This run uses the ASAP7 PDK with modified .lib files. The gates' delay, capacitance and power values were changed, so the results differ from those of the original ASAP7. The other PDK files (.lef, .gds, wire RC) are unchanged.

==> src/rtl/mem_stage_unit.sv <==
// ---------------------------------------------------------------------------
// mem_stage_unit
//
// Memory stage of the pipelined CPU. Consumes the EX/M latch outputs, issues
// data-cache loads/stores, stalls the front of the pipe until the cache
// reports dhit, maintains the LL/SC link register (with coherence snoop
// invalidation), selects the write-back data and drives the M/WB latch.
// Also holds a sticky HALT and a saturating count of memory-stall cycles.
//
// Ports
//   CLK, RST                 clock, synchronous active-high reset
//   dREN_in / dWEN_in        EX/M load / store request
//   dmemStore                EX/M store data
//   portO_in                 EX/M ALU result (memory address or ALU WB data)
//   MemtoReg_in              WB data comes from memory
//   wdatasrc_in, pcp4_in     WB data is PC+4 (JAL)
//   WSel_in, WEN_in          destination register and its write enable
//   HALT_in                  halt instruction in this stage
//   opcode_in                opcode of the instruction in this stage
//   flush                    kill the instruction in this stage
//   dhit, dmemload           cache completion and load data
//   ccinv, ccsnoopaddr       coherence invalidate and snooped address
//   dmemREN/dmemWEN          cache read / write request
//   dmemaddr, dmemstore      cache word address and store data
//   m_stall                  freeze PC, IF/ID, ID/EX, EX/M
//   WSel_out/WEN_out/wdat_out M/WB latch
//   HALT_out                 sticky halt
//   stall_cnt                number of cycles m_stall was high (saturating)
// ---------------------------------------------------------------------------
module mem_stage_unit #(
    parameter bit          LINK_CLR_ON_ST = 1'b1,
    parameter int unsigned CNT_W          = 32
) (
    input  logic             CLK,
    input  logic             RST,
    input  logic             dREN_in,
    input  logic             dWEN_in,
    input  logic [31:0]      dmemStore,
    input  logic [31:0]      portO_in,
    input  logic             MemtoReg_in,
    input  logic             wdatasrc_in,
    input  logic [31:0]      pcp4_in,
    input  logic [4:0]       WSel_in,
    input  logic             WEN_in,
    input  logic             HALT_in,
    input  logic [5:0]       opcode_in,
    input  logic             flush,
    input  logic             dhit,
    input  logic [31:0]      dmemload,
    input  logic             ccinv,
    input  logic [31:0]      ccsnoopaddr,
    output logic             dmemREN,
    output logic             dmemWEN,
    output logic [31:0]      dmemaddr,
    output logic [31:0]      dmemstore,
    output logic             m_stall,
    output logic [4:0]       WSel_out,
    output logic             WEN_out,
    output logic [31:0]      wdat_out,
    output logic             HALT_out,
    output logic [CNT_W-1:0] stall_cnt
);

    // Opcodes this stage has to recognise (MIPS encoding).
    localparam logic [5:0] OP_SW = 6'b101011;
    localparam logic [5:0] OP_LL = 6'b110000;
    localparam logic [5:0] OP_SC = 6'b111000;

    localparam logic [31:0] WORD_MASK = 32'hFFFF_FFFC;

    typedef enum logic [1:0] {
        ST_IDLE,
        ST_ACCESS,
        ST_HALTED
    } state_t;

    state_t           state_q, state_d;
    logic             link_valid_q, link_valid_d;
    logic [31:0]      link_addr_q, link_addr_d;
    logic [4:0]       wsel_q, wsel_d;
    logic             wen_q, wen_d;
    logic [31:0]      wdat_q, wdat_d;
    logic [CNT_W-1:0] cnt_q, cnt_d;

    // -----------------------------------------------------------------------
    // Decode of the instruction sitting in the EX/M latch
    // -----------------------------------------------------------------------
    logic        is_sw, is_ll, is_sc;
    logic [31:0] word_addr;
    logic        link_match;
    logic        sc_fail;
    logic        mem_op;

    assign is_sw      = (opcode_in == OP_SW);
    assign is_ll      = (opcode_in == OP_LL);
    assign is_sc      = (opcode_in == OP_SC);
    assign word_addr  = portO_in & WORD_MASK;
    assign link_match = link_valid_q && (word_addr == link_addr_q);
    // A failing SC never reaches the cache; it just writes 0 to rt.
    assign sc_fail    = is_sc && !link_match;
    assign mem_op     = (dREN_in || dWEN_in) && !flush && !sc_fail;

    // -----------------------------------------------------------------------
    // Next-state / output logic
    // -----------------------------------------------------------------------
    logic req;       // cache request presented this cycle
    logic wb_load;   // M/WB latch takes a new instruction at the next edge
    logic wb_wen;    // write enable that goes with it
    logic complete;  // cache access finishes this cycle

    // NOTE: every signal assigned in this block gets a default first, so no
    // path can leave it unassigned and infer a latch.
    always_comb begin
        state_d = state_q;
        req     = 1'b0;
        wb_load = 1'b0;
        wb_wen  = 1'b0;

        unique case (state_q)
            ST_IDLE: begin
                if (mem_op) begin
                    // Request goes out the cycle the op arrives; a hit in
                    // that same cycle completes with no stall at all.
                    req = 1'b1;
                    if (dhit) begin
                        wb_load = 1'b1;
                        wb_wen  = WEN_in;
                    end else begin
                        state_d = ST_ACCESS;
                    end
                end else if (HALT_in && !flush) begin
                    state_d = ST_HALTED;
                end else begin
                    // ALU/JAL ops, failed SCs and flushed bubbles.
                    wb_load = 1'b1;
                    wb_wen  = WEN_in && !flush;
                end
            end

            ST_ACCESS: begin
                // EX/M is frozen by m_stall, so its outputs still describe
                // the op in flight. A flush only aborts if dhit is low; the
                // request itself drops at the next edge.
                req = 1'b1;
                if (dhit) begin
                    wb_load = 1'b1;
                    wb_wen  = WEN_in;
                    state_d = ST_IDLE;
                end else if (flush) begin
                    state_d = ST_IDLE;
                end
            end

            ST_HALTED: begin
                state_d = ST_HALTED;
            end

            default: begin
                state_d = ST_IDLE;
            end
        endcase

        // Reset overrides everything, including a request in progress.
        if (RST) begin
            req     = 1'b0;
            wb_load = 1'b0;
            wb_wen  = 1'b0;
        end
    end

    assign complete  = req && dhit;
    assign m_stall   = req && !dhit;

    assign dmemREN   = req && dREN_in;
    assign dmemWEN   = req && dWEN_in;
    assign dmemaddr  = req ? word_addr : 32'd0;
    assign dmemstore = req ? dmemStore : 32'd0;

    // -----------------------------------------------------------------------
    // M/WB latch next state
    // -----------------------------------------------------------------------
    always_comb begin
        wsel_d = wsel_q;
        wdat_d = wdat_q;
        wen_d  = 1'b0;   // bubble unless a new instruction is latched
        if (wb_load) begin
            wsel_d = WSel_in;
            wen_d  = wb_wen;
            if (is_sc) begin
                // Success only if the store actually went to the cache.
                wdat_d = {31'd0, req};
            end else if (MemtoReg_in) begin
                wdat_d = dmemload;
            end else if (wdatasrc_in) begin
                wdat_d = pcp4_in;
            end else begin
                wdat_d = portO_in;
            end
        end
    end

    // -----------------------------------------------------------------------
    // Link register next state. Later assignments take priority, so an LL
    // completing in the same cycle as a matching snoop leaves the link set.
    // -----------------------------------------------------------------------
    always_comb begin
        link_valid_d = link_valid_q;
        link_addr_d  = link_addr_q;

        // Any SC that retires (successful store or local failure) consumes
        // the link.
        if (is_sc && (complete || (wb_load && !flush))) begin
            link_valid_d = 1'b0;
        end
        if (LINK_CLR_ON_ST && complete && is_sw && (word_addr == link_addr_q)) begin
            link_valid_d = 1'b0;
        end
        if (ccinv && ((ccsnoopaddr & WORD_MASK) == link_addr_q)) begin
            link_valid_d = 1'b0;
        end
        if (complete && is_ll) begin
            link_valid_d = 1'b1;
            link_addr_d  = word_addr;
        end
    end

    // -----------------------------------------------------------------------
    // Stall counter (saturating)
    // -----------------------------------------------------------------------
    always_comb begin
        cnt_d = cnt_q;
        if (m_stall && !(&cnt_q)) begin
            cnt_d = cnt_q + CNT_W'(1);
        end
    end

    // -----------------------------------------------------------------------
    // State registers
    // -----------------------------------------------------------------------
    // NOTE: sequential state uses non-blocking assignments only, so every
    // register samples the pre-edge values regardless of statement order.
    always_ff @(posedge CLK) begin
        if (RST) begin
            state_q      <= ST_IDLE;
            link_valid_q <= 1'b0;
            link_addr_q  <= 32'd0;
            wsel_q       <= 5'd0;
            wen_q        <= 1'b0;
            wdat_q       <= 32'd0;
            cnt_q        <= '0;
        end else begin
            state_q      <= state_d;
            link_valid_q <= link_valid_d;
            link_addr_q  <= link_addr_d;
            wsel_q       <= wsel_d;
            wen_q        <= wen_d;
            wdat_q       <= wdat_d;
            cnt_q        <= cnt_d;
        end
    end

    assign WSel_out  = wsel_q;
    assign WEN_out   = wen_q;
    assign wdat_out  = wdat_q;
    assign HALT_out  = (state_q == ST_HALTED);
    assign stall_cnt = cnt_q;

endmodule

==> config.mk <==
export PLATFORM = asap7
export DESIGN_NAME = mem_stage_unit
export DESIGN_NICKNAME = d
export VERILOG_FILES = /design/src/rtl/mem_stage_unit.sv
export SDC_FILE = /design/constraint.sdc
export NUM_CORES = 1
export LEC_CHECK = 0
export BC_NLDM_LIB_FILES = /design/modified/asap7sc7p5t_AO_RVT_FF_nldm_211120.lib /design/modified/asap7sc7p5t_INVBUF_RVT_FF_nldm_220122.lib /design/modified/asap7sc7p5t_OA_RVT_FF_nldm_211120.lib /design/modified/asap7sc7p5t_SIMPLE_RVT_FF_nldm_211120.lib /design/modified/asap7sc7p5t_SEQ_RVT_FF_nldm_220123.lib
export BUFFER_PORTS_ARGS = -buffer_cell BUFx4_ASAP7_75t_R
export CELL_PAD_IN_SITES_DETAIL_PLACEMENT = 1
export CELL_PAD_IN_SITES_GLOBAL_PLACEMENT = 2
export CORE_MARGIN = 2
export CORE_UTILIZATION = 32
export CORNER = BC
export CTS_CLUSTER_DIAMETER = 10
export CTS_CLUSTER_SIZE = 12
export DETAILED_ROUTE_END_ITERATION = 12
export PLACE_DENSITY_LB_ADDON = 0.1
export SETUP_SLACK_MARGIN = 40.0
export SYNTH_ARGS = -nofsm -noshare
export SYNTH_HDL_FRONTEND = slang
export SYNTH_SLANG_ARGS = --single-unit
==> constraint.sdc <==
# times in ps, capacitances in fF
create_clock -name CLK -period 967 [get_ports CLK]
set_input_delay 48.35 -clock CLK [delete_from_list [all_inputs] [get_ports CLK]]
set_output_delay 48.35 -clock CLK [all_outputs]
set_load 1 [all_outputs]
==> asap7_excerpts/config.mk <==
# From asap7/config.mk (excerpt)
# A value set with ?= is a default, which the design's own settings replace.
export DONT_USE_CELLS          = *x1p*_ASAP7* *xp*_ASAP7*
export DONT_USE_CELLS          += SDF* ICG*
export PLACE_DENSITY ?= 0.60
export MIN_ROUTING_LAYER       ?= M2
export MIN_CLK_ROUTING_LAYER   ?= M4
export MAX_ROUTING_LAYER       ?= M7
==> asap7_excerpts/tech.lef <==
# From asap7/lef/asap7_tech_1x_201209.lef (excerpt)
LAYER M1
  TYPE ROUTING ;
  DIRECTION VERTICAL ;
  PITCH 0.036 ;
  WIDTH 0.018 ;
END M1
LAYER M2
  TYPE ROUTING ;
  DIRECTION HORIZONTAL ;
  WIDTH 0.018 ;
  PITCH 0.045 0.036 ;
END M2
LAYER M3
  TYPE ROUTING ;
  DIRECTION VERTICAL ;
  PITCH 0.036 ;
  WIDTH 0.018 ;
END M3
LAYER M4
  TYPE ROUTING ;
  DIRECTION HORIZONTAL ;
  PITCH 0.048 ;
  WIDTH 0.024 ;
END M4
LAYER M5
  TYPE ROUTING ;
  DIRECTION VERTICAL ;
  PITCH 0.048 ;
  WIDTH 0.024 ;
END M5
LAYER M6
  TYPE ROUTING ;
  DIRECTION HORIZONTAL ;
  PITCH 0.064 ;
  WIDTH 0.032 ;
END M6
LAYER M7
  TYPE ROUTING ;
  DIRECTION VERTICAL ;
  PITCH 0.064 ;
  WIDTH 0.032 ;
  TYPE ROUTING ;
  DIRECTION VERTICAL ;
END M7
# From asap7/lef/asap7sc7p5t_28_R_1x_220121a.lef (excerpt)
SITE asap7sc7p5t
  CLASS CORE ;
  SIZE 0.054 BY 0.270 ;
END asap7sc7p5t
==> asap7_excerpts/setRC.tcl <==
# From asap7/setRC.tcl (excerpt)
# kohm/um and fF/um, for estimates until the routed wires are extracted.
set_layer_rc -layer M2 -resistance 4.62311E-02 -capacitance 1.84542E-01
set_layer_rc -layer M3 -resistance 3.63251E-02 -capacitance 1.53955E-01
set_layer_rc -layer M4 -resistance 2.03083E-02 -capacitance 1.89434E-01
set_layer_rc -layer M5 -resistance 1.93005E-02 -capacitance 1.71593E-01
set_layer_rc -layer M6 -resistance 1.18619E-02 -capacitance 1.76146E-01
set_layer_rc -layer M7 -resistance 1.25311E-02 -capacitance 1.47030E-01
set_wire_rc -signal -resistance 3.23151E-02 -capacitance 1.73323E-01
set_wire_rc -clock -resistance 5.13971E-02 -capacitance 1.44549E-01
==> asap7_excerpts/modified/cells.lib <==
/* Modified .lib (not the original ASAP7 values) */
/* Excerpt of the modified library that the flow read. It holds, for a selection of cell families,
   the type with the most total area after synthesis (run 1). It also covers part of the worst setup
   path after layout (run 1). Delay tables are given for some arcs of that path, cut to the rows and
   columns near its slews and loads. Where several tables fit an arc's edges, the slowest sets its
   delay; tables that set no delay on this path are left out. The other tables are samples, cut to
   their first index points. Units and nominal conditions, the same in each file, are given once.
   Everything else is left out. */
/* /design/modified/asap7sc7p5t_AO_RVT_FF_nldm_211120.lib (modified) */
library (asap7sc7p5t_AO_RVT_FF_nldm_211120) {
  delay_model : table_lookup;
  capacitive_load_unit (1,ff);
  leakage_power_unit : "1pW";
  time_unit : "1ps";
  voltage_unit : "1V";
  input_threshold_pct_fall : 50;
  input_threshold_pct_rise : 50;
  nom_voltage : 0.77;
  output_threshold_pct_fall : 50;
  output_threshold_pct_rise : 50;
  slew_lower_threshold_pct_fall : 10;
  slew_lower_threshold_pct_rise : 10;
  slew_upper_threshold_pct_fall : 90;
  slew_upper_threshold_pct_rise : 90;
  lu_table_template (delay_template_7x7_x1) {
    variable_1 : input_net_transition;
    variable_2 : total_output_net_capacitance;
  }
  cell (AO21x1_ASAP7_75t_R) {
    area : 0.08748;
    leakage_power () {
      value : 50.8494;
    }
    pin (Y) {
      direction : output;
      function : "(A1 * A2) + (B)";
    }
    pin (A1) {
      direction : input;
      capacitance : 0.520807;
    }
    pin (A2) {
      direction : input;
      capacitance : 0.532705;
    }
    pin (B) {
      direction : input;
      capacitance : 0.532949;
    }
  }
  cell (AO22x1_ASAP7_75t_R) {
    area : 0.13122;
    pin (Y) {
      direction : output;
      function : "(A1 * A2) + (B1 * B2)";
      timing () {
        related_pin : "B2";
        timing_sense : positive_unate;
        timing_type : combinational;
        when : "(!A1 * A2 * B1)";
        cell_fall (delay_template_7x7_x1) {
          index_1 ("40, 80, 160");
          index_2 ("0.72, 1.44");
          values ( \
            "43.2635, 47.219", \
            "54.2273, 58.3586", \
            "69.6733, 74.2233" \
          );
        }
      }
    }
    pin (A1) {
      direction : input;
      capacitance : 0.348702;
    }
    pin (A2) {
      direction : input;
      capacitance : 0.378918;
    }
    pin (B1) {
      direction : input;
      capacitance : 0.369168;
    }
    pin (B2) {
      direction : input;
      capacitance : 0.391548;
    }
  }
}
/* /design/modified/asap7sc7p5t_INVBUF_RVT_FF_nldm_220122.lib (modified) */
library (asap7sc7p5t_INVBUF_RVT_FF_nldm_211120) {
  lu_table_template (delay_template_7x7_x1) {
    variable_1 : input_net_transition;
    variable_2 : total_output_net_capacitance;
  }
  cell (BUFx2_ASAP7_75t_R) {
    area : 0.0729;
    leakage_power () {
      value : 60.885;
    }
    pin (Y) {
      direction : output;
      function : "A";
    }
    pin (A) {
      direction : input;
      capacitance : 0.427011;
    }
  }
  cell (BUFx4_ASAP7_75t_R) {
    area : 0.10206;
    pin (Y) {
      direction : output;
      function : "A";
      timing () {
        related_pin : "A";
        timing_sense : positive_unate;
        timing_type : combinational;
        cell_rise (delay_template_7x7_x1) {
          index_1 ("5, 10, 20");
          index_2 ("2.88, 5.76, 11.52");
          values ( \
            "31.0393, 35.6537, 43.4355", \
            "33.7227, 38.4477, 46.2996", \
            "39.1143, 43.6903, 51.4497" \
          );
        }
      }
    }
    pin (A) {
      direction : input;
      capacitance : 0.430655;
    }
  }
  cell (INVx1_ASAP7_75t_R) {
    area : 0.04374;
    leakage_power () {
      value : 28.0499;
    }
    pin (Y) {
      direction : output;
      function : "!A";
      timing () {
        related_pin : "A";
        timing_sense : negative_unate;
        timing_type : combinational;
        cell_rise (delay_template_7x7_x1) {
          index_1 ("5, 10");
          index_2 ("0.72, 1.44, 2.88");
          values ( \
            "9.57539, 13.2163, 20.3458", \
            "12.3003, 16.3167, 23.4141" \
          );
        }
      }
    }
    pin (A) {
      direction : input;
      capacitance : 0.519624;
    }
  }
}
/* /design/modified/asap7sc7p5t_OA_RVT_FF_nldm_211120.lib (modified) */
library (asap7sc7p5t_OA_RVT_FF_nldm_211120) {
  lu_table_template (delay_template_7x7_x1) {
    variable_1 : input_net_transition;
    variable_2 : total_output_net_capacitance;
  }
  power_lut_template (power_template_7x7_x1) {
    variable_1 : input_transition_time;
    variable_2 : total_output_net_capacitance;
  }
  cell (OA211x2_ASAP7_75t_R) {
    area : 0.11664;
    leakage_power () {
      value : 68.1194;
    }
    pin (Y) {
      direction : output;
      function : "(A1 * B * C) + (A2 * B * C)";
      timing () {
        related_pin : "A1";
        timing_sense : positive_unate;
        timing_type : combinational;
        cell_rise (delay_template_7x7_x1) {
          index_1 ("5, 10");
          index_2 ("1.44, 2.88, 5.76");
          values ( \
            "24.1988, 27.8044, 33.7595", \
            "25.9734, 29.4594, 35.4431" \
          );
        }
      }
      internal_power () {
        related_pin : "C";
        when : "(!A1 * A2 * B)";
        rise_power (power_template_7x7_x1) {
          index_1 ("5, 10, 20");
          index_2 ("1.44, 2.88, 5.76");
          values ( \
            "0.333782, 0.342508, 0.355938", \
            "0.330687, 0.339117, 0.352663", \
            "0.326845, 0.333967, 0.338121" \
          );
        }
      }
    }
    pin (A1) {
      direction : input;
      capacitance : 0.551989;
    }
    pin (A2) {
      direction : input;
      capacitance : 0.581827;
    }
    pin (B) {
      direction : input;
      capacitance : 0.445757;
    }
    pin (C) {
      direction : input;
      capacitance : 0.456206;
    }
  }
}
/* /design/modified/asap7sc7p5t_SIMPLE_RVT_FF_nldm_211120.lib (modified) */
library (asap7sc7p5t_SIMPLE_RVT_FF_nldm_250407) {
  lu_table_template (delay_template_7x7) {
    variable_1 : input_net_transition;
    variable_2 : total_output_net_capacitance;
  }
  power_lut_template (power_template_7x7) {
    variable_1 : input_transition_time;
    variable_2 : total_output_net_capacitance;
  }
  cell (AND2x2_ASAP7_75t_R) {
    area : 0.08748;
    cell_leakage_power : 84.9922;
    leakage_power () {
      value : 84.9922;
    }
    pin (Y) {
      direction : output;
      function : "(A * B)";
      timing () {
        related_pin : "B";
        timing_sense : positive_unate;
        timing_type : combinational;
        cell_rise (delay_template_7x7) {
          index_1 ("160, 320");
          index_2 ("1.44, 2.88");
          values ( \
            "32.2677, 35.0826", \
            "38.3376, 41.5458" \
          );
        }
      }
      internal_power () {
        related_pin : "B";
        rise_power (power_template_7x7) {
          index_1 ("5, 10");
          index_2 ("1.44, 2.88");
          values ( \
            "0.929733, 0.96078", \
            "0.915675, 0.942813" \
          );
        }
      }
    }
    pin (A) {
      direction : input;
      capacitance : 0.395869;
    }
    pin (B) {
      direction : input;
      capacitance : 0.403908;
    }
  }
  cell (NAND2x1_ASAP7_75t_R) {
    area : 0.08748;
    cell_leakage_power : 52.5764;
    leakage_power () {
      value : 52.5764;
    }
    pin (Y) {
      direction : output;
      function : "(!A) + (!B)";
    }
    pin (A) {
      direction : input;
      capacitance : 1.11135;
    }
    pin (B) {
      direction : input;
      capacitance : 1.11297;
    }
  }
  cell (NAND2x2_ASAP7_75t_R) {
    area : 0.1458;
    pin (Y) {
      direction : output;
      function : "(!A) + (!B)";
      timing () {
        related_pin : "A";
        timing_sense : negative_unate;
        timing_type : combinational;
        cell_rise (delay_template_7x7) {
          index_1 ("10, 20, 40");
          index_2 ("11.52, 23.04, 46.08");
          values ( \
            "41.018, 68.2685, 122.582", \
            "47.1967, 74.4999, 128.837", \
            "59.6603, 87.0064, 141.41" \
          );
        }
      }
    }
    pin (A) {
      direction : input;
      capacitance : 2.16206;
    }
    pin (B) {
      direction : input;
      capacitance : 2.28841;
    }
  }
  cell (NOR2x1_ASAP7_75t_R) {
    area : 0.08748;
    cell_leakage_power : 45.4142;
    leakage_power () {
      value : 45.4142;
    }
    pin (Y) {
      direction : output;
      function : "(!A * !B)";
      timing () {
        related_pin : "A";
        timing_sense : negative_unate;
        timing_type : combinational;
        cell_rise (delay_template_7x7) {
          index_1 ("5, 10, 20");
          index_2 ("0.72, 1.44");
          values ( \
            "11.189, 14.3042", \
            "13.1988, 16.4134", \
            "15.7881, 19.6208" \
          );
        }
      }
    }
    pin (A) {
      direction : input;
      capacitance : 1.00228;
    }
    pin (B) {
      direction : input;
      capacitance : 1.01585;
    }
  }
  cell (OR2x2_ASAP7_75t_R) {
    area : 0.08748;
    cell_leakage_power : 91.8471;
    leakage_power () {
      value : 91.8471;
    }
    pin (Y) {
      direction : output;
      function : "(A) + (B)";
    }
    pin (A) {
      direction : input;
      capacitance : 0.614307;
    }
    pin (B) {
      direction : input;
      capacitance : 0.612085;
    }
  }
  cell (OR4x1_ASAP7_75t_R) {
    area : 0.10206;
    pin (Y) {
      direction : output;
      function : "(A) + (B) + (C) + (D)";
      timing () {
        related_pin : "C";
        timing_sense : positive_unate;
        timing_type : combinational;
        cell_fall (delay_template_7x7) {
          index_1 ("10, 20");
          index_2 ("0.72, 1.44");
          values ( \
            "30.5672, 33.9527", \
            "32.6523, 36.0335" \
          );
        }
      }
    }
    pin (A) {
      direction : input;
      capacitance : 0.702915;
    }
    pin (B) {
      direction : input;
      capacitance : 0.6566;
    }
    pin (C) {
      direction : input;
      capacitance : 0.655197;
    }
    pin (D) {
      direction : input;
      capacitance : 0.674574;
    }
  }
  cell (TIELOx1_ASAP7_75t_R) {
    area : 0.04374;
    cell_leakage_power : 1.33714;
    leakage_power () {
      value : 1.33714;
    }
    pin (L) {
      direction : output;
      function : "0";
    }
  }
  cell (XNOR2x2_ASAP7_75t_R) {
    area : 0.16038;
    cell_leakage_power : 154.365;
    leakage_power () {
      value : 154.365;
    }
    pin (Y) {
      direction : output;
      function : "(A * B) + (!A * !B)";
      timing () {
        related_pin : "A";
        timing_sense : non_unate;
        timing_type : combinational;
        cell_rise (delay_template_7x7) {
          index_1 ("5, 10, 20");
          index_2 ("1.44, 2.88");
          values ( \
            "30.4809, 33.814", \
            "32.1793, 35.5203", \
            "35.152, 38.4887" \
          );
        }
      }
    }
    pin (A) {
      direction : input;
      capacitance : 0.81168;
    }
    pin (B) {
      direction : input;
      capacitance : 0.760755;
    }
  }
}
/* /design/modified/asap7sc7p5t_SEQ_RVT_FF_nldm_220123.lib (modified) */
library (asap7sc7p5t_SEQ_RVT_FF_nldm_220123) {
  lu_table_template (delay_template_7x7) {
    variable_1 : input_net_transition;
    variable_2 : total_output_net_capacitance;
  }
  power_lut_template (passive_power_template_7x1) {
    variable_1 : input_transition_time;
  }
  cell (DFFHQNx1_ASAP7_75t_R) {
    area : 0.2916;
    leakage_power () {
      value : 113.024;
    }
    pin (QN) {
      direction : output;
      function : "IQN";
      timing () {
        related_pin : "CLK";
        timing_sense : non_unate;
        timing_type : rising_edge;
        cell_fall (delay_template_7x7) {
          index_1 ("20, 40");
          index_2 ("2.88, 5.76, 11.52");
          values ( \
            "51.3015, 61.2268, 77.7952", \
            "55.6918, 65.6169, 82.1736" \
          );
        }
      }
    }
    pin (CLK) {
      direction : input;
      capacitance : 0.370627;
      internal_power () {
        when : "(!D * !QN)";
        fall_power (passive_power_template_7x1) {
          index_1 ("5, 10");
          values ( \
            "0.729938, 0.724046" \
          );
        }
      }
    }
    pin (D) {
      direction : input;
      capacitance : 0.441158;
    }
    ff (IQN,IQNN) {
      clocked_on : "CLK";
      next_state : "!D";
    }
  }
}
# results with the modified .lib
### Yosys cells after proc, flatten, opt, wreduce, memory -nomap -nowiden

Cells that the tools add are included.

* bits in registers: 103
* bits of input ports: 182

* $add $sub $neg: 1
* eq/ne operators: 10
* multiplexer cells: 27
* bitwise logic cells: 1
* reductions and logical operators: 29

Operators with widths (number)
* $mux W32: 5
* $eq A30 B30 Y1: 2
* $add A32 B1 Y32 const B: 1
* $reduce_and A32 Y1: 1
* $eq A6 B6 Y1 const B: 3
* $logic_and A1 B1 Y1: 17
* $mux W1: 13
* $mux W2: 5
* $ne A3 B3 Y1 const B: 3
* $pmux W1 S2: 3
* $pmux W2 S3: 1
* $logic_not A1 Y1: 5
* $reduce_bool A4 Y1: 1
* $reduce_and A3 Y1: 1
* $eq A2 B1 Y1 const B: 1
* $eq A2 B2 Y1 const B: 1
* $logic_not A2 Y1: 1
* $logic_or A1 B1 Y1: 2
* $reduce_or A2 Y1: 1
* $not A1 Y1: 1

### Longest topological paths before layout

Gate-level depths: netlist (run 1).

* depth after elaboration: 16
* gate-level depth with buffers: 10

### Worst setup path after synthesis (run 1)

OpenSTA, ideal clock, no wires.

* path type: flip-flop to output port
* start point: register link_addr_q[21]
* end point: output port dmemaddr[12]
* data arrival time: 361.1 ps
* data required time: 918.6 ps
* path slack: 557.5 ps
* stages on the path, launching flop included: 10
* buffers on the path: 3
* cell sequence: DFFHQNx1 -> BUFx2 -> AO22x1 -> OR4x1 -> OR5x1 -> OR5x1 -> NAND2x1 -> BUFx2 -> BUFx2 -> AND2x2

* longest elaborated chain between the ends: 10

Ends and longest elaborated chain
* from (decl): line 79 `logic [31:0] link_addr_q, link_addr_d;`
* from (signal assigned): line 254 `link_addr_q <= link_addr_d;`
* $eq A30 B30 Y1: line 98 `assign link_match = link_valid_q && (word_addr == link_addr_q);`
* $logic_and A1 B1 Y1: line 98
* $logic_not A1 Y1: line 100 `assign sc_fail = is_sc && !link_match;`
* $logic_and A1 B1 Y1: line 100
* $logic_not A1 Y1: line 101 `assign mem_op = (dREN_in || dWEN_in) && !flush && !sc_fail;`
* $logic_and A1 B1 Y1: line 101
* $mux W1: line 121 `if (mem_op) begin`
* $pmux W1 S2: line 119 `unique case (state_q)`
* $mux W1: line 164 `if (RST) begin`
* $mux W32: line 176 `assign dmemaddr = req ? word_addr : 32'd0;`
* to (decl): line 54 `output logic [31:0] dmemaddr,`

Every way passes these cells.

### Worst setup path after layout (run 1)

* start point: register link_addr_q[21]
* end point: output port dmemstore[19]

* longest elaborated chain between the ends: 10

Ends and longest elaborated chain
* $eq A30 B30 Y1: line 98
* $logic_and A1 B1 Y1: line 98
* $logic_not A1 Y1: line 100
* $logic_and A1 B1 Y1: line 100
* $logic_not A1 Y1: line 101
* $logic_and A1 B1 Y1: line 101
* $mux W1: line 121
* $pmux W1 S2: line 119
* $mux W1: line 164
* $mux W32: line 177 `assign dmemstore = req ? dmemStore : 32'd0;`
* to (decl): line 55 `output logic [31:0] dmemstore,`

Every way passes these cells.

### Use of the excerpt's cells after synthesis (run 1)

Instances and area
* DFFHQNx1: number 103, total area 30.035 µm²
* OA211x2: number 107, total area 12.480 µm²
* AND2x2: number 101, total area 8.835 µm²
* AO21x1: number 75, total area 6.561 µm²
* BUFx2: number 64, total area 4.666 µm²
* NOR2x1: number 52, total area 4.549 µm²
* XNOR2x2: number 28, total area 4.491 µm²
* INVx1: number 97, total area 4.243 µm²
* OR2x2: number 40, total area 3.499 µm²
* NAND2x1: number 39, total area 3.412 µm²
* OR4x1: number 22, total area 2.245 µm²
* AO22x1: number 1, total area 0.131 µm²
* TIELOx1: number 1, total area 0.044 µm²
* types not in the excerpt (24): number 157, total area 19.829 µm²
* total: number 887, total area 105.020 µm²

### Slew, load and delay along the final worst setup path (run 1)

With extracted wires. A load is pins plus wire; the timer also models wire resistance, so a delay can differ from the table's value at that load.

* path type: flip-flop to output port
* launch clock arrival: 86.3 ps

Arc by arc
* DFFHQNx1: pins CLK->QN, edges rise->fall, wire delay to the input 0.0 ps, slew at the input 33.8 ps, load 5.56 fF, arc delay 63.3 ps, arrival at the output 149.5 ps
* AO22x1: pins B2->Y, edges fall->fall, wire delay to the input 0.3 ps, slew at the input 43.2 ps, load 0.93 fF, arc delay 45.3 ps, arrival at the output 195.1 ps
* OR4x1: pins C->Y, edges fall->fall, wire delay to the input 0.1 ps, slew at the input 16.1 ps, load 0.92 fF, arc delay 32.7 ps, arrival at the output 227.9 ps
* OR5x1: pins E->Y, edges fall->fall, wire delay to the input 0.1 ps, slew at the input 12.8 ps, load 3.79 fF, arc delay 51.3 ps, arrival at the output 279.3 ps
* OR5x1: pins E->Y, edges fall->fall, wire delay to the input 0.6 ps, slew at the input 33.3 ps, load 4.31 fF, arc delay 56.4 ps, arrival at the output 336.3 ps
* NAND2x2: pins A->Y, edges fall->rise, wire delay to the input 0.2 ps, slew at the input 37.8 ps, load 36.93 fF, arc delay 111.1 ps, arrival at the output 447.7 ps
* AND2x2: pins B->Y, edges rise->rise, wire delay to the input 16.5 ps, slew at the input 229.6 ps, load 0.80 fF, arc delay 33.6 ps, arrival at the output 497.7 ps
* BUFx4: pins A->Y, edges rise->rise, wire delay to the input 0.1 ps, slew at the input 11.8 ps, load 1.28 fF, arc delay 32.1 ps, arrival at the output 529.9 ps

* data arrival time: 530.0 ps
* data required time: 918.7 ps
* path slack: 388.6 ps

# results with the modified .lib
==> results_dict.tcl, run 1 <==
set metrics [dict create \
    fp-row-count 66 \
    routed-via-count 9142 \
    grt_first_pass_wirelength_um 5270 \
    crit_chain "AO22x1 -> OR4x1 -> OR5x1 -> OR5x1 -> NAND2x2 -> AND2x2 -> BUFx4" \
    cpMaxStageDelayCell "NAND2x2" \
    finish.utilization 0.433 \
    synth_warnings 1 \
    post_cts.repair.setup_buffers 0 \
    via_per_inst 7.02 \
    cp_top_family "simple AND/OR/NAND/NOR gates" \
    syn_inst 887 \
    grt_usage 0.0881 \
    comb_power_share 0.335 \
    critical_path_buf_inv_count 1 \
    powerDensity_mw_per_mm2 2820 \
    grt_setup_unrepaired "no" \
    syn-cell-area_um2 105 \
    arrival_ps 530 \
    clock_skew_ps 7.04 \
    slew-limit-headroom 0.159 \
    critPathKind "reg -> out" \
    worstSetupEndpointType "output port" \
    insertion_delay_ps 89 \
    detail-route-antenna-nets 0 \
    synth_compound_area_frac 0.272 \
    status "completed" \
    grt_overflow 0 \
    max_freq_ghz 1.73 \
    slew_violations 0 \
    dieHeight_um 22.1 \
    drc 0 \
    gp_congestion 0.581 \
    worst_pin_slew_ps 269 \
    final_cell_mix "324 x BUFx4, 107 x OA211x2, 103 x DFFHQNx1" \
    hpwl_um 3010 \
    hold_class "in -> reg" \
    cts-buffers-inserted 9 \
    clock-sinks 103 \
    hold_viol_final 0 \
    setup_viol 0 \
    coreArea_um2 321 \
    critPathMaxStageDelay_ps 111 \
    synth.distinct_cells 37 \
    drv_cap 0 \
    syn_area_per_cell_um2 0.118 \
    cts_root_buffer "BUFx4" \
    clk_path_buf_depth 2 \
    first_pass_iters 4 \
    synthToLayoutAreaGrowth_pct 32.5 \
    drive_gt1_frac 0.585 \
    clk_pin_slew_ps 37 \
    cts_tree "built" \
    mostFrequentLayoutCell "BUFx4" \
    p_sw_frac 0.245 \
    numPortBuffers 315 \
    ctsHoldBuffers 3 \
    fillers 2129 \
    async_flop_share 0 \
    yosysSeqAreaShare 0.286 \
    postCtsResizedCells 0 \
    synthAdderAreaFrac 0 \
    chipWidth_um 22.1 \
    p_switching_w 0.0000963 \
    synth-simple-area-share 0.277 \
    start_util 0.327 \
    synth_comb_area_leader "simple AND/OR/NAND/NOR gates" \
    ir_worst_vdd_v 0.000749 \
    n_antenna_cell 0 \
    critPathMostFrequentCell "OR5x1" \
    worst-path-max-fanout 66 \
    fin_setup_tns_ps 0 \
    p_int_w 0.000296 \
    fin_nets 1348 \
    seqPwrFrac 0.447 \
    period_share 0.598 \
    dr.first_iter.drc_count 155 \
    routedWlPerCell_um 2.84 \
    leakagePower_nw 71.5 \
    p_clk_frac 0.218 \
    synth_xor_area_frac 0.0657 \
    htreeDepth 3 \
    grt_pass1_vias 8602 \
    critPathLaunchType "flip-flop" \
    dieArea_um2 489 \
    routed_wl_um 3710 \
    grt_max_degree 67 \
    synthFlopType "DFFHQNx1" \
    ios 320 \
    critPathRequiredTime_ps 919 \
    synth_seq_cells 103 \
    min_period_ps 578 \
]
-- cell families after synthesis --
| kind of cell | count (synthesis) |
|---|---|
| AO/OA/AOI/OAI | 243 |
| XOR/XNOR | 43 |
| buffers and inverters | 176 |
| flip-flops | 103 |
| other | 1 |
| AND/OR/NAND/NOR | 321 |
-- cell usage after synthesis, drive strengths merged (2+ instances only) --
library cell	n	area, um2
OR5	7	0.816
OAI22	2	0.292
AOI22	6	0.875
XNOR2	28	4.49
AND2	101	8.84
NOR2	53	4.69
OAI21	8	0.933
AND5	7	0.816
AND4	10	1.02
OA31	3	0.656
OA211	107	12.5
XOR2	15	2.41
OA22	4	0.583
DFFHQN	103	30.0
OA21	9	0.919
OR3	25	2.19
AOI21	6	0.700
AOI211	7	1.22
NAND2	39	3.41
BUF	79	6.15
INV	97	4.24
OR4	22	2.25
AO31	10	2.33
AO21	75	6.56
AND3	16	1.40
OR2	40	3.50
-- flip-flops by register name, indices dropped and copies added (netlist names) --
signal	flops
WEN_out	1
WSel_out	5
link_addr_q	30
link_valid_q	1
stall_cnt	32
state_q	2
wdat_out	32
-- routing by layer --
metal / routed length, um / vias to the layer above / GRT usage
M1: - / 3584 / -
M2: 1420 / 4783 / 0.185
M3: 1370 / 568 / 0.137
M4: 534 / 203 / 0.0672
M5: 385 / 4 / 0.0535
M6: 0 / 0 / 0
M7: 0 / - / 0
-- through the flow --
stage	hold slack (ps)	cells	power, W	worst slack [ps]	area [um2]
global route	0.0552	1303	0.000406	362	139
finish	5.52	1303	0.000393	389	139
floorplan	45.5	888	0.000257	558	105
detailed placement	48.0	1262	0.000312	420	136
CTS	0.109	1281	0.000394	386	138
global placement	47.6	1262	0.000312	420	136
-- path summary, 6_finish.rpt --
kind / from / end / slack [ps] / cells after the start
hold / removal: portO_in[24] / link_addr_q[24] / 6 / 2
setup / recovery: link_addr_q[21] / dmemstore[19] / 389 / 7
setup reg to reg: link_addr_q[21] / WSel_out[3] / 465 / 7
hold reg to reg: stall_cnt[10] / stall_cnt[10] / 51 / 1
-- final cells by class --
type                       instances  area, um2  share of cell area
timing repair buffer             346       34.5               0.248
sequential                       103       30.0               0.216
clock buffer                      11       1.31             0.00943
clock inverter                     5      0.452             0.00325
multi-input combinational        607       64.6               0.465
tap                              132       3.85              0.0277
inverter                          97       4.26              0.0306
tie                                2     0.0875            0.000629
-- power groups by stage --
stage | Combinational [W] | Clock, W | Sequential (W)
CTS | 0.000131 | 0.0000878 | 0.000175
floorplan | 0.0000767 | 0 | 0.000180
detailed placement | 0.000131 | 0 | 0.000182
global placement | 0.000131 | 0 | 0.000182
finish | 0.000132 | 0.0000856 | 0.000175
global route | 0.000138 | 0.0000922 | 0.000176
No activity file was read; power rests on OpenSTA's default activity.
==> run 2, diff against run 1 <==
--- a/config.mk
+++ b/config.mk
@@ -5,12 +5,13 @@
 export SDC_FILE = /design/constraint.sdc
 export NUM_CORES = 1
 export LEC_CHECK = 0
+export ABC_AREA = 1
 export BC_NLDM_LIB_FILES = /design/modified/asap7sc7p5t_AO_RVT_FF_nldm_211120.lib /design/modified/asap7sc7p5t_INVBUF_RVT_FF_nldm_220122.lib /design/modified/asap7sc7p5t_OA_RVT_FF_nldm_211120.lib /design/modified/asap7sc7p5t_SIMPLE_RVT_FF_nldm_211120.lib /design/modified/asap7sc7p5t_SEQ_RVT_FF_nldm_220123.lib
 export BUFFER_PORTS_ARGS = -buffer_cell BUFx4_ASAP7_75t_R
 export CELL_PAD_IN_SITES_DETAIL_PLACEMENT = 1
 export CELL_PAD_IN_SITES_GLOBAL_PLACEMENT = 2
 export CORE_MARGIN = 2
-export CORE_UTILIZATION = 32
+export CORE_UTILIZATION = 30
 export CORNER = BC
 export CTS_CLUSTER_DIAMETER = 10
 export CTS_CLUSTER_SIZE = 12
==> constraint.sdc (replaced) <==
# times in ps, capacitances in fF
create_clock -name CLK -period 580 [get_ports CLK]
set_input_delay 29 -clock CLK [delete_from_list [all_inputs] [get_ports CLK]]
set_output_delay 29 -clock CLK [all_outputs]
set_load 1 [all_outputs]
# results with the modified .lib
==> run 2 against run 1 <==
Via count fell by 4.3%; global-route usage shrank 0.53 points; combinational power grew 82%; final area decreased by 1.2%; clock skew is 1.9 ps lower; count of clock-buffer cells in the layout stayed put; sequential share of layout area rose by 0.27 points; worst hold slack better by 0.68 ps; synthesized area down 2.0%; clock power grew 59%; critical path depth grew 5.
==> results_dict.tcl, run 2 <==
set metrics [dict create \
    drv_cap 0 \
    post_cts.repair.setup_buffers 0 \
    cts_root_buffer "BUFx4" \
    worst-path-max-fanout 31 \
    critPathLaunchType "flip-flop" \
    synth.distinct_cells 30 \
    p_sw_frac 0.253 \
    max_freq_ghz 2.03 \
    leakagePower_nw 69.8 \
    syn-cell-area_um2 103 \
    dieArea_um2 507 \
    powerDensity_mw_per_mm2 4840 \
    comb_power_share 0.361 \
    grt_first_pass_wirelength_um 5150 \
    detail-route-antenna-nets 0 \
    drc 0 \
    yosysTopAreaCell "DFFHQNx1" \
    htreeDepth 3 \
    synth_seq_cells 103 \
    hold_class "in -> reg" \
    whs_path_depth 4 \
    fin_nets 1359 \
    fillers 2232 \
    start_util 0.309 \
    first_pass_iters 4 \
    clk_path_buf_depth 2 \
    cts-buffers-inserted 9 \
    critPathRequiredTime_ps 654 \
    synth_top_area_share 0.292 \
    n_antenna_cell 0 \
    clock-sinks 103 \
    via_per_inst 6.65 \
    synth_area_leaders "DFFHQNx1 29%, AND3x1 9.9%, XOR2x2 8.6%, AO21x1 7.1%, NAND2x1 6.2%" \
    ir_worst_vdd_v 0.00126 \
    arrival_ps 567 \
    ios 320 \
    clk_pin_slew_ps 34 \
    dr.first_iter.drc_count 158 \
    hpwl_um 2950 \
    whs_ps 6.21 \
    syn_inst 889 \
    seqPwrFrac 0.435 \
    power_w 0.000665 \
    slew-limit-headroom 0.238 \
    drive_gt1_frac 0.474 \
    seq_area_um2 30.0 \
    setup_viol 0 \
    min_period_ps 493 \
    final_cell_mix "324 x BUFx4, 117 x AND3x1, 115 x INVx1" \
    fp-row-count 67 \
    min_to "link_addr_q[13]" \
    slew_violations 0 \
    r2r_cells 12 \
    p_clk_frac 0.204 \
    grt_overflow 0 \
    clock_skew_ps 5.18 \
    r2r_start "link_addr_q[6]" \
    syn_area_per_cell_um2 0.116 \
    worst_pin_slew_ps 244 \
    critPathKind "reg -> reg" \
    p_switching_w 0.000168 \
    finish.utilization 0.412 \
    yosysMostFrequentCell "INVx1" \
    synthToLayoutAreaGrowth_pct 33.5 \
    numPortBuffers 315 \
    grt_usage 0.0829 \
    gp_congestion 0.555 \
    dieHeight_um 22.5 \
    worstSetupEndpointType "flip-flop" \
    postCtsResizedCells 0 \
    yosysSeqAreaShare 0.292 \
    r2r_slack_ps 87 \
    grt_pass1_vias 8436 \
    cts_tree "built" \
    synthFlopType "DFFHQNx1" \
    grt_max_degree 65 \
    grt_setup_unrepaired "no" \
    multi_input_area_um2 62.0 \
    coreArea_um2 333 \
    routedWlPerCell_um 2.71 \
    chipWidth_um 22.5 \
    post-place-cells 1287 \
    layout.cells.non_filler 1316 \
    routed-via-count 8753 \
    fin_setup_tns_ps 0 \
    p_int_w 0.000497 \
    mostFrequentLayoutCell "BUFx4" \
    status "completed" \
    insertion_delay_ps 87 \
    async_flop_share 0 \
    hold_viol_final 0 \
    timing.rr.end "link_addr_q[11]" \
    synth_common_cells "118 x INVx1, 117 x AND3x1, 103 x DFFHQNx1" \
    hp-start "portO_in[13]" \
    period_share 0.850 \
    routed_wl_um 3560 \
    synth_warnings 1 \
]
run 2: cell count changes in the layout (fill, tap and decap cells not counted), sizes merged, moves of 25 or more:
cell   delta
AND3    +102
OA211    -68
AND2     -51
XOR2     +44
AOI21    +39
OA21     +37
OR2      -37
NAND2    +35
NOR2     -32
INV      +28
OAI21    +28
XNOR2    -28
OR3      -25
run 2: layer usage:
| metal | routed length, um | vias up | GRT usage |
|---|---|---|---|
| M7 | 0 | - | 0 |
| M6 | 0 | 0 | 0 |
| M5 | 397 | 0 | 0.0533 |
| M4 | 377 | 234 | 0.0488 |
| M3 | 1450 | 445 | 0.144 |
| M2 | 1340 | 4564 | 0.166 |
| M1 | - | 3510 | - |
run 2: worst max-delay path: stages (launching register included):
cell and delay [ps]:
DFFHQNx1 56, XOR2x2 43, AND2x2 17, AND2x2 15, AND2x2 13, AND2x2 13
AND3x1 19, OAI21x1 22, NAND2x2 26, AND3x1 25, AND2x2 44, INVx2 116
AOI21x1 43
run 2: worst max path at each step:
stage | startpoint | to | slack [ps] | cells after the start
after floorplan | link_addr_q[19] | WSel_out[0] | 218 | 14
after global placement | portO_in[7] | link_addr_q[7] | 100 | 13
after detailed placement | portO_in[7] | link_addr_q[6] | 97 | 13
after CTS | link_addr_q[6] | m_stall | 78 | 11
after global routing | link_addr_q[6] | m_stall | 60 | 11
final | link_addr_q[6] | link_addr_q[11] | 87 | 12
run 2: cell families after synthesis:
family	synth area share
compound gates	0.259
xor+xnor	0.0925
flops	0.292
buf+inv	0.105
simple gates	0.251
other cells	0.000425
run 2: stage by stage:
stage | instance area, um2 | setup WS (ps)
floorplan | 103 | 218
global route | 137 | 59.6
CTS | 137 | 78.3
global placement | 135 | 99.6
detailed placement | 135 | 97.4
finish | 137 | 87.0
run 2: area by class of cell:
cell class                 count  area share
tap                          134      0.0284
timing repair buffer         338       0.248
inverter                     125      0.0411
tie                            2    0.000637
sequential                   103       0.219
clock buffer                  11     0.00955
clock inverter                 5     0.00255
multi-input combinational    598       0.451
run 2: what timing repair did:
item | in CTS | in global routing
endpoints found under the setup margin | 0 | 0
endpoints found under the hold margin | 7 | 2
hold buffers | 11 | 2
run 2: power by group through the flow:
stage | clock network, W | registers, W | logic (W)
floorplan | 0 | 0.000299 | 0.000143
global placement | 0 | 0.000300 | 0.000240
detailed placement | 0 | 0.000300 | 0.000241
CTS | 0.000140 | 0.000290 | 0.000243
global route | 0.000148 | 0.000291 | 0.000253
finish | 0.000136 | 0.000290 | 0.000240
==> run 3, diff against run 2 <==
--- a/config.mk
+++ b/config.mk
@@ -5,7 +5,6 @@
 export SDC_FILE = /design/constraint.sdc
 export NUM_CORES = 1
 export LEC_CHECK = 0
-export ABC_AREA = 1
 export BC_NLDM_LIB_FILES = /design/modified/asap7sc7p5t_AO_RVT_FF_nldm_211120.lib /design/modified/asap7sc7p5t_INVBUF_RVT_FF_nldm_220122.lib /design/modified/asap7sc7p5t_OA_RVT_FF_nldm_211120.lib /design/modified/asap7sc7p5t_SIMPLE_RVT_FF_nldm_211120.lib /design/modified/asap7sc7p5t_SEQ_RVT_FF_nldm_220123.lib
 export BUFFER_PORTS_ARGS = -buffer_cell BUFx4_ASAP7_75t_R
 export CELL_PAD_IN_SITES_DETAIL_PLACEMENT = 1
# results with the modified .lib
==> run 3 against run 2 <==
Flip-flop and latch count unchanged; sequential share of layout area shrank 0.57 points; combinational power shrank 8%; critical path type is now reg -> out; critical endpoint is now dmemstore[19]; largest cell class unchanged.
==> results_dict.tcl, run 3 (synthesized netlist as in run 1, its figures left out) <==
set metrics [dict create \
    htreeDepth 3 \
    dr.first_iter.drc_count 116 \
    n_antenna_cell 0 \
    grt_overflow 0 \
    seq_area_um2 30.0 \
    slew_violations 0 \
    chipWidth_um 22.7 \
    clock_skew_ps 6.66 \
    detail-route-antenna-nets 0 \
    max_freq_ghz 1.98 \
    setup_ws_ps 74.4 \
    drc 0 \
    powerDensity_mw_per_mm2 4660 \
    worst-path-max-fanout 42 \
    final_cell_mix "324 x BUFx4, 107 x OA211x2, 103 x DFFHQNx1" \
    hold_class "in -> reg" \
    leakagePower_nw 72.5 \
    critPathRequiredTime_ps 551 \
    hold_viol_final 0 \
    fillers 2249 \
    clk_path_buf_depth 2 \
    critPathLaunchType "flip-flop" \
    routedWlPerCell_um 2.92 \
    grt_first_pass_wirelength_um 5540 \
    worst_pin_slew_ps 259 \
    status "completed" \
    drive_gt1_frac 0.592 \
    insertion_delay_ps 88 \
    ir_worst_vdd_v 0.00116 \
    dieHeight_um 22.7 \
    critPathKind "reg -> out" \
    multi_input_area_um2 64.7 \
    coreArea_um2 342 \
    mostFrequentLayoutCell "BUFx4" \
    start_util 0.307 \
    drv_cap 0 \
    pre_cts_ws_ps 72.1 \
    grt_setup_unrepaired "no" \
    gp_congestion 0.589 \
    hpwl_um 3100 \
    ios 320 \
    cts_tree "built" \
    first_pass_iters 4 \
    fin_nets 1370 \
    routed_wl_um 3880 \
    min_period_ps 506 \
    grt_usage 0.0883 \
    postCtsResizedCells 0 \
    clock-sinks 103 \
    synthToLayoutAreaGrowth_pct 34.3 \
    cts_root_buffer "BUFx4" \
    via_per_inst 6.98 \
    arrival_ps 477 \
    dieArea_um2 516 \
    fp-row-count 68 \
    numPortBuffers 315 \
    cts-buffers-inserted 9 \
    period_share 0.872 \
    clk_pin_slew_ps 34 \
    grt_max_degree 59 \
    routed-via-count 9276 \
    worstSetupEndpointType "output port" \
    slew-limit-headroom 0.189 \
    fin_setup_tns_ps 0 \
    setup_viol 0 \
    grt_pass1_vias 8887 \
]
## run 3: cell types whose count changed in the layout (fill, tap and decap cells not counted), sizes merged, moves of 34 or more
| cell | change |
|---|---|
| NAND2 | -34 |
| AND2 | +51 |
| XOR2 | -44 |
| AND3 | -102 |
| AOI21 | -39 |
| OA21 | -37 |
| OA211 | +68 |
| OR2 | +37 |
## run 3: metal layers
metal  up-vias  global-route usage  wire (um)
M7           -                   0          0
M6           0                   0          0
M5           0              0.0490        370
M4         198              0.0616        528
M3         545               0.141       1450
M2        4904               0.189       1530
M1        3629                   -          -
## run 3: final timing paths
kind	startpoint	end	slack, ps	cells past startpoint
max	link_addr_q[21]	dmemstore[19]	74	8
min	portO_in[14]	link_addr_q[14]	9	3
max reg2reg	link_addr_q[21]	WSel_out[1]	82	7
min reg2reg	stall_cnt[10]	stall_cnt[10]	51	1
## run 3: where the power goes
group	switching, W	internal, W
registers	0.00000748	0.000283
logic	0.0000741	0.000148
clock network	0.0000778	0.0000662
## run 3: cell type report
cell class              instances  area share
multi-input cells             608       0.459
flip-flops and latches        103       0.213
tie cells                       2    0.000620
inverters                      97      0.0302
repair buffers                367       0.257
clock buffers                  12      0.0105
well taps                     136      0.0281
clock inverters                 4     0.00207
## run 3: repair_timing
item | 4_1_cts | 5_1_grt
setup endpoints to repair | 42 | 0
hold buffers | 42 | 0
hold endpoints to repair | 41 | 0
setup buffers | 1 | 0
## run 3: critical path, cell delays in order (launching register included)
cell and delay (ps):
DFFHQNx1 61, AO22x1 44, OR4x1 32, OR5x1 52
OR5x1 64, NAND2x2 29, BUFx6f 42, AND2x2 23
BUFx4 30
## run 3: stage by stage
step | hold WS (ps) | utilization | cells | total power (W) | cell area, um2
2_1_floorplan | 39.0 | - | 888 | 0.000428 | 105
3_5_place_dp | 47.7 | 0.398 | 1269 | 0.000519 | 136
4_1_cts | 2.94 | 0.412 | 1329 | 0.000663 | 141
6_report | 8.56 | 0.412 | 1329 | 0.000657 | 141
5_1_grt | 0.870 | 0.412 | 1329 | 0.000680 | 141
3_3_place_gp | 47.8 | 0.398 | 1269 | 0.000519 | 136
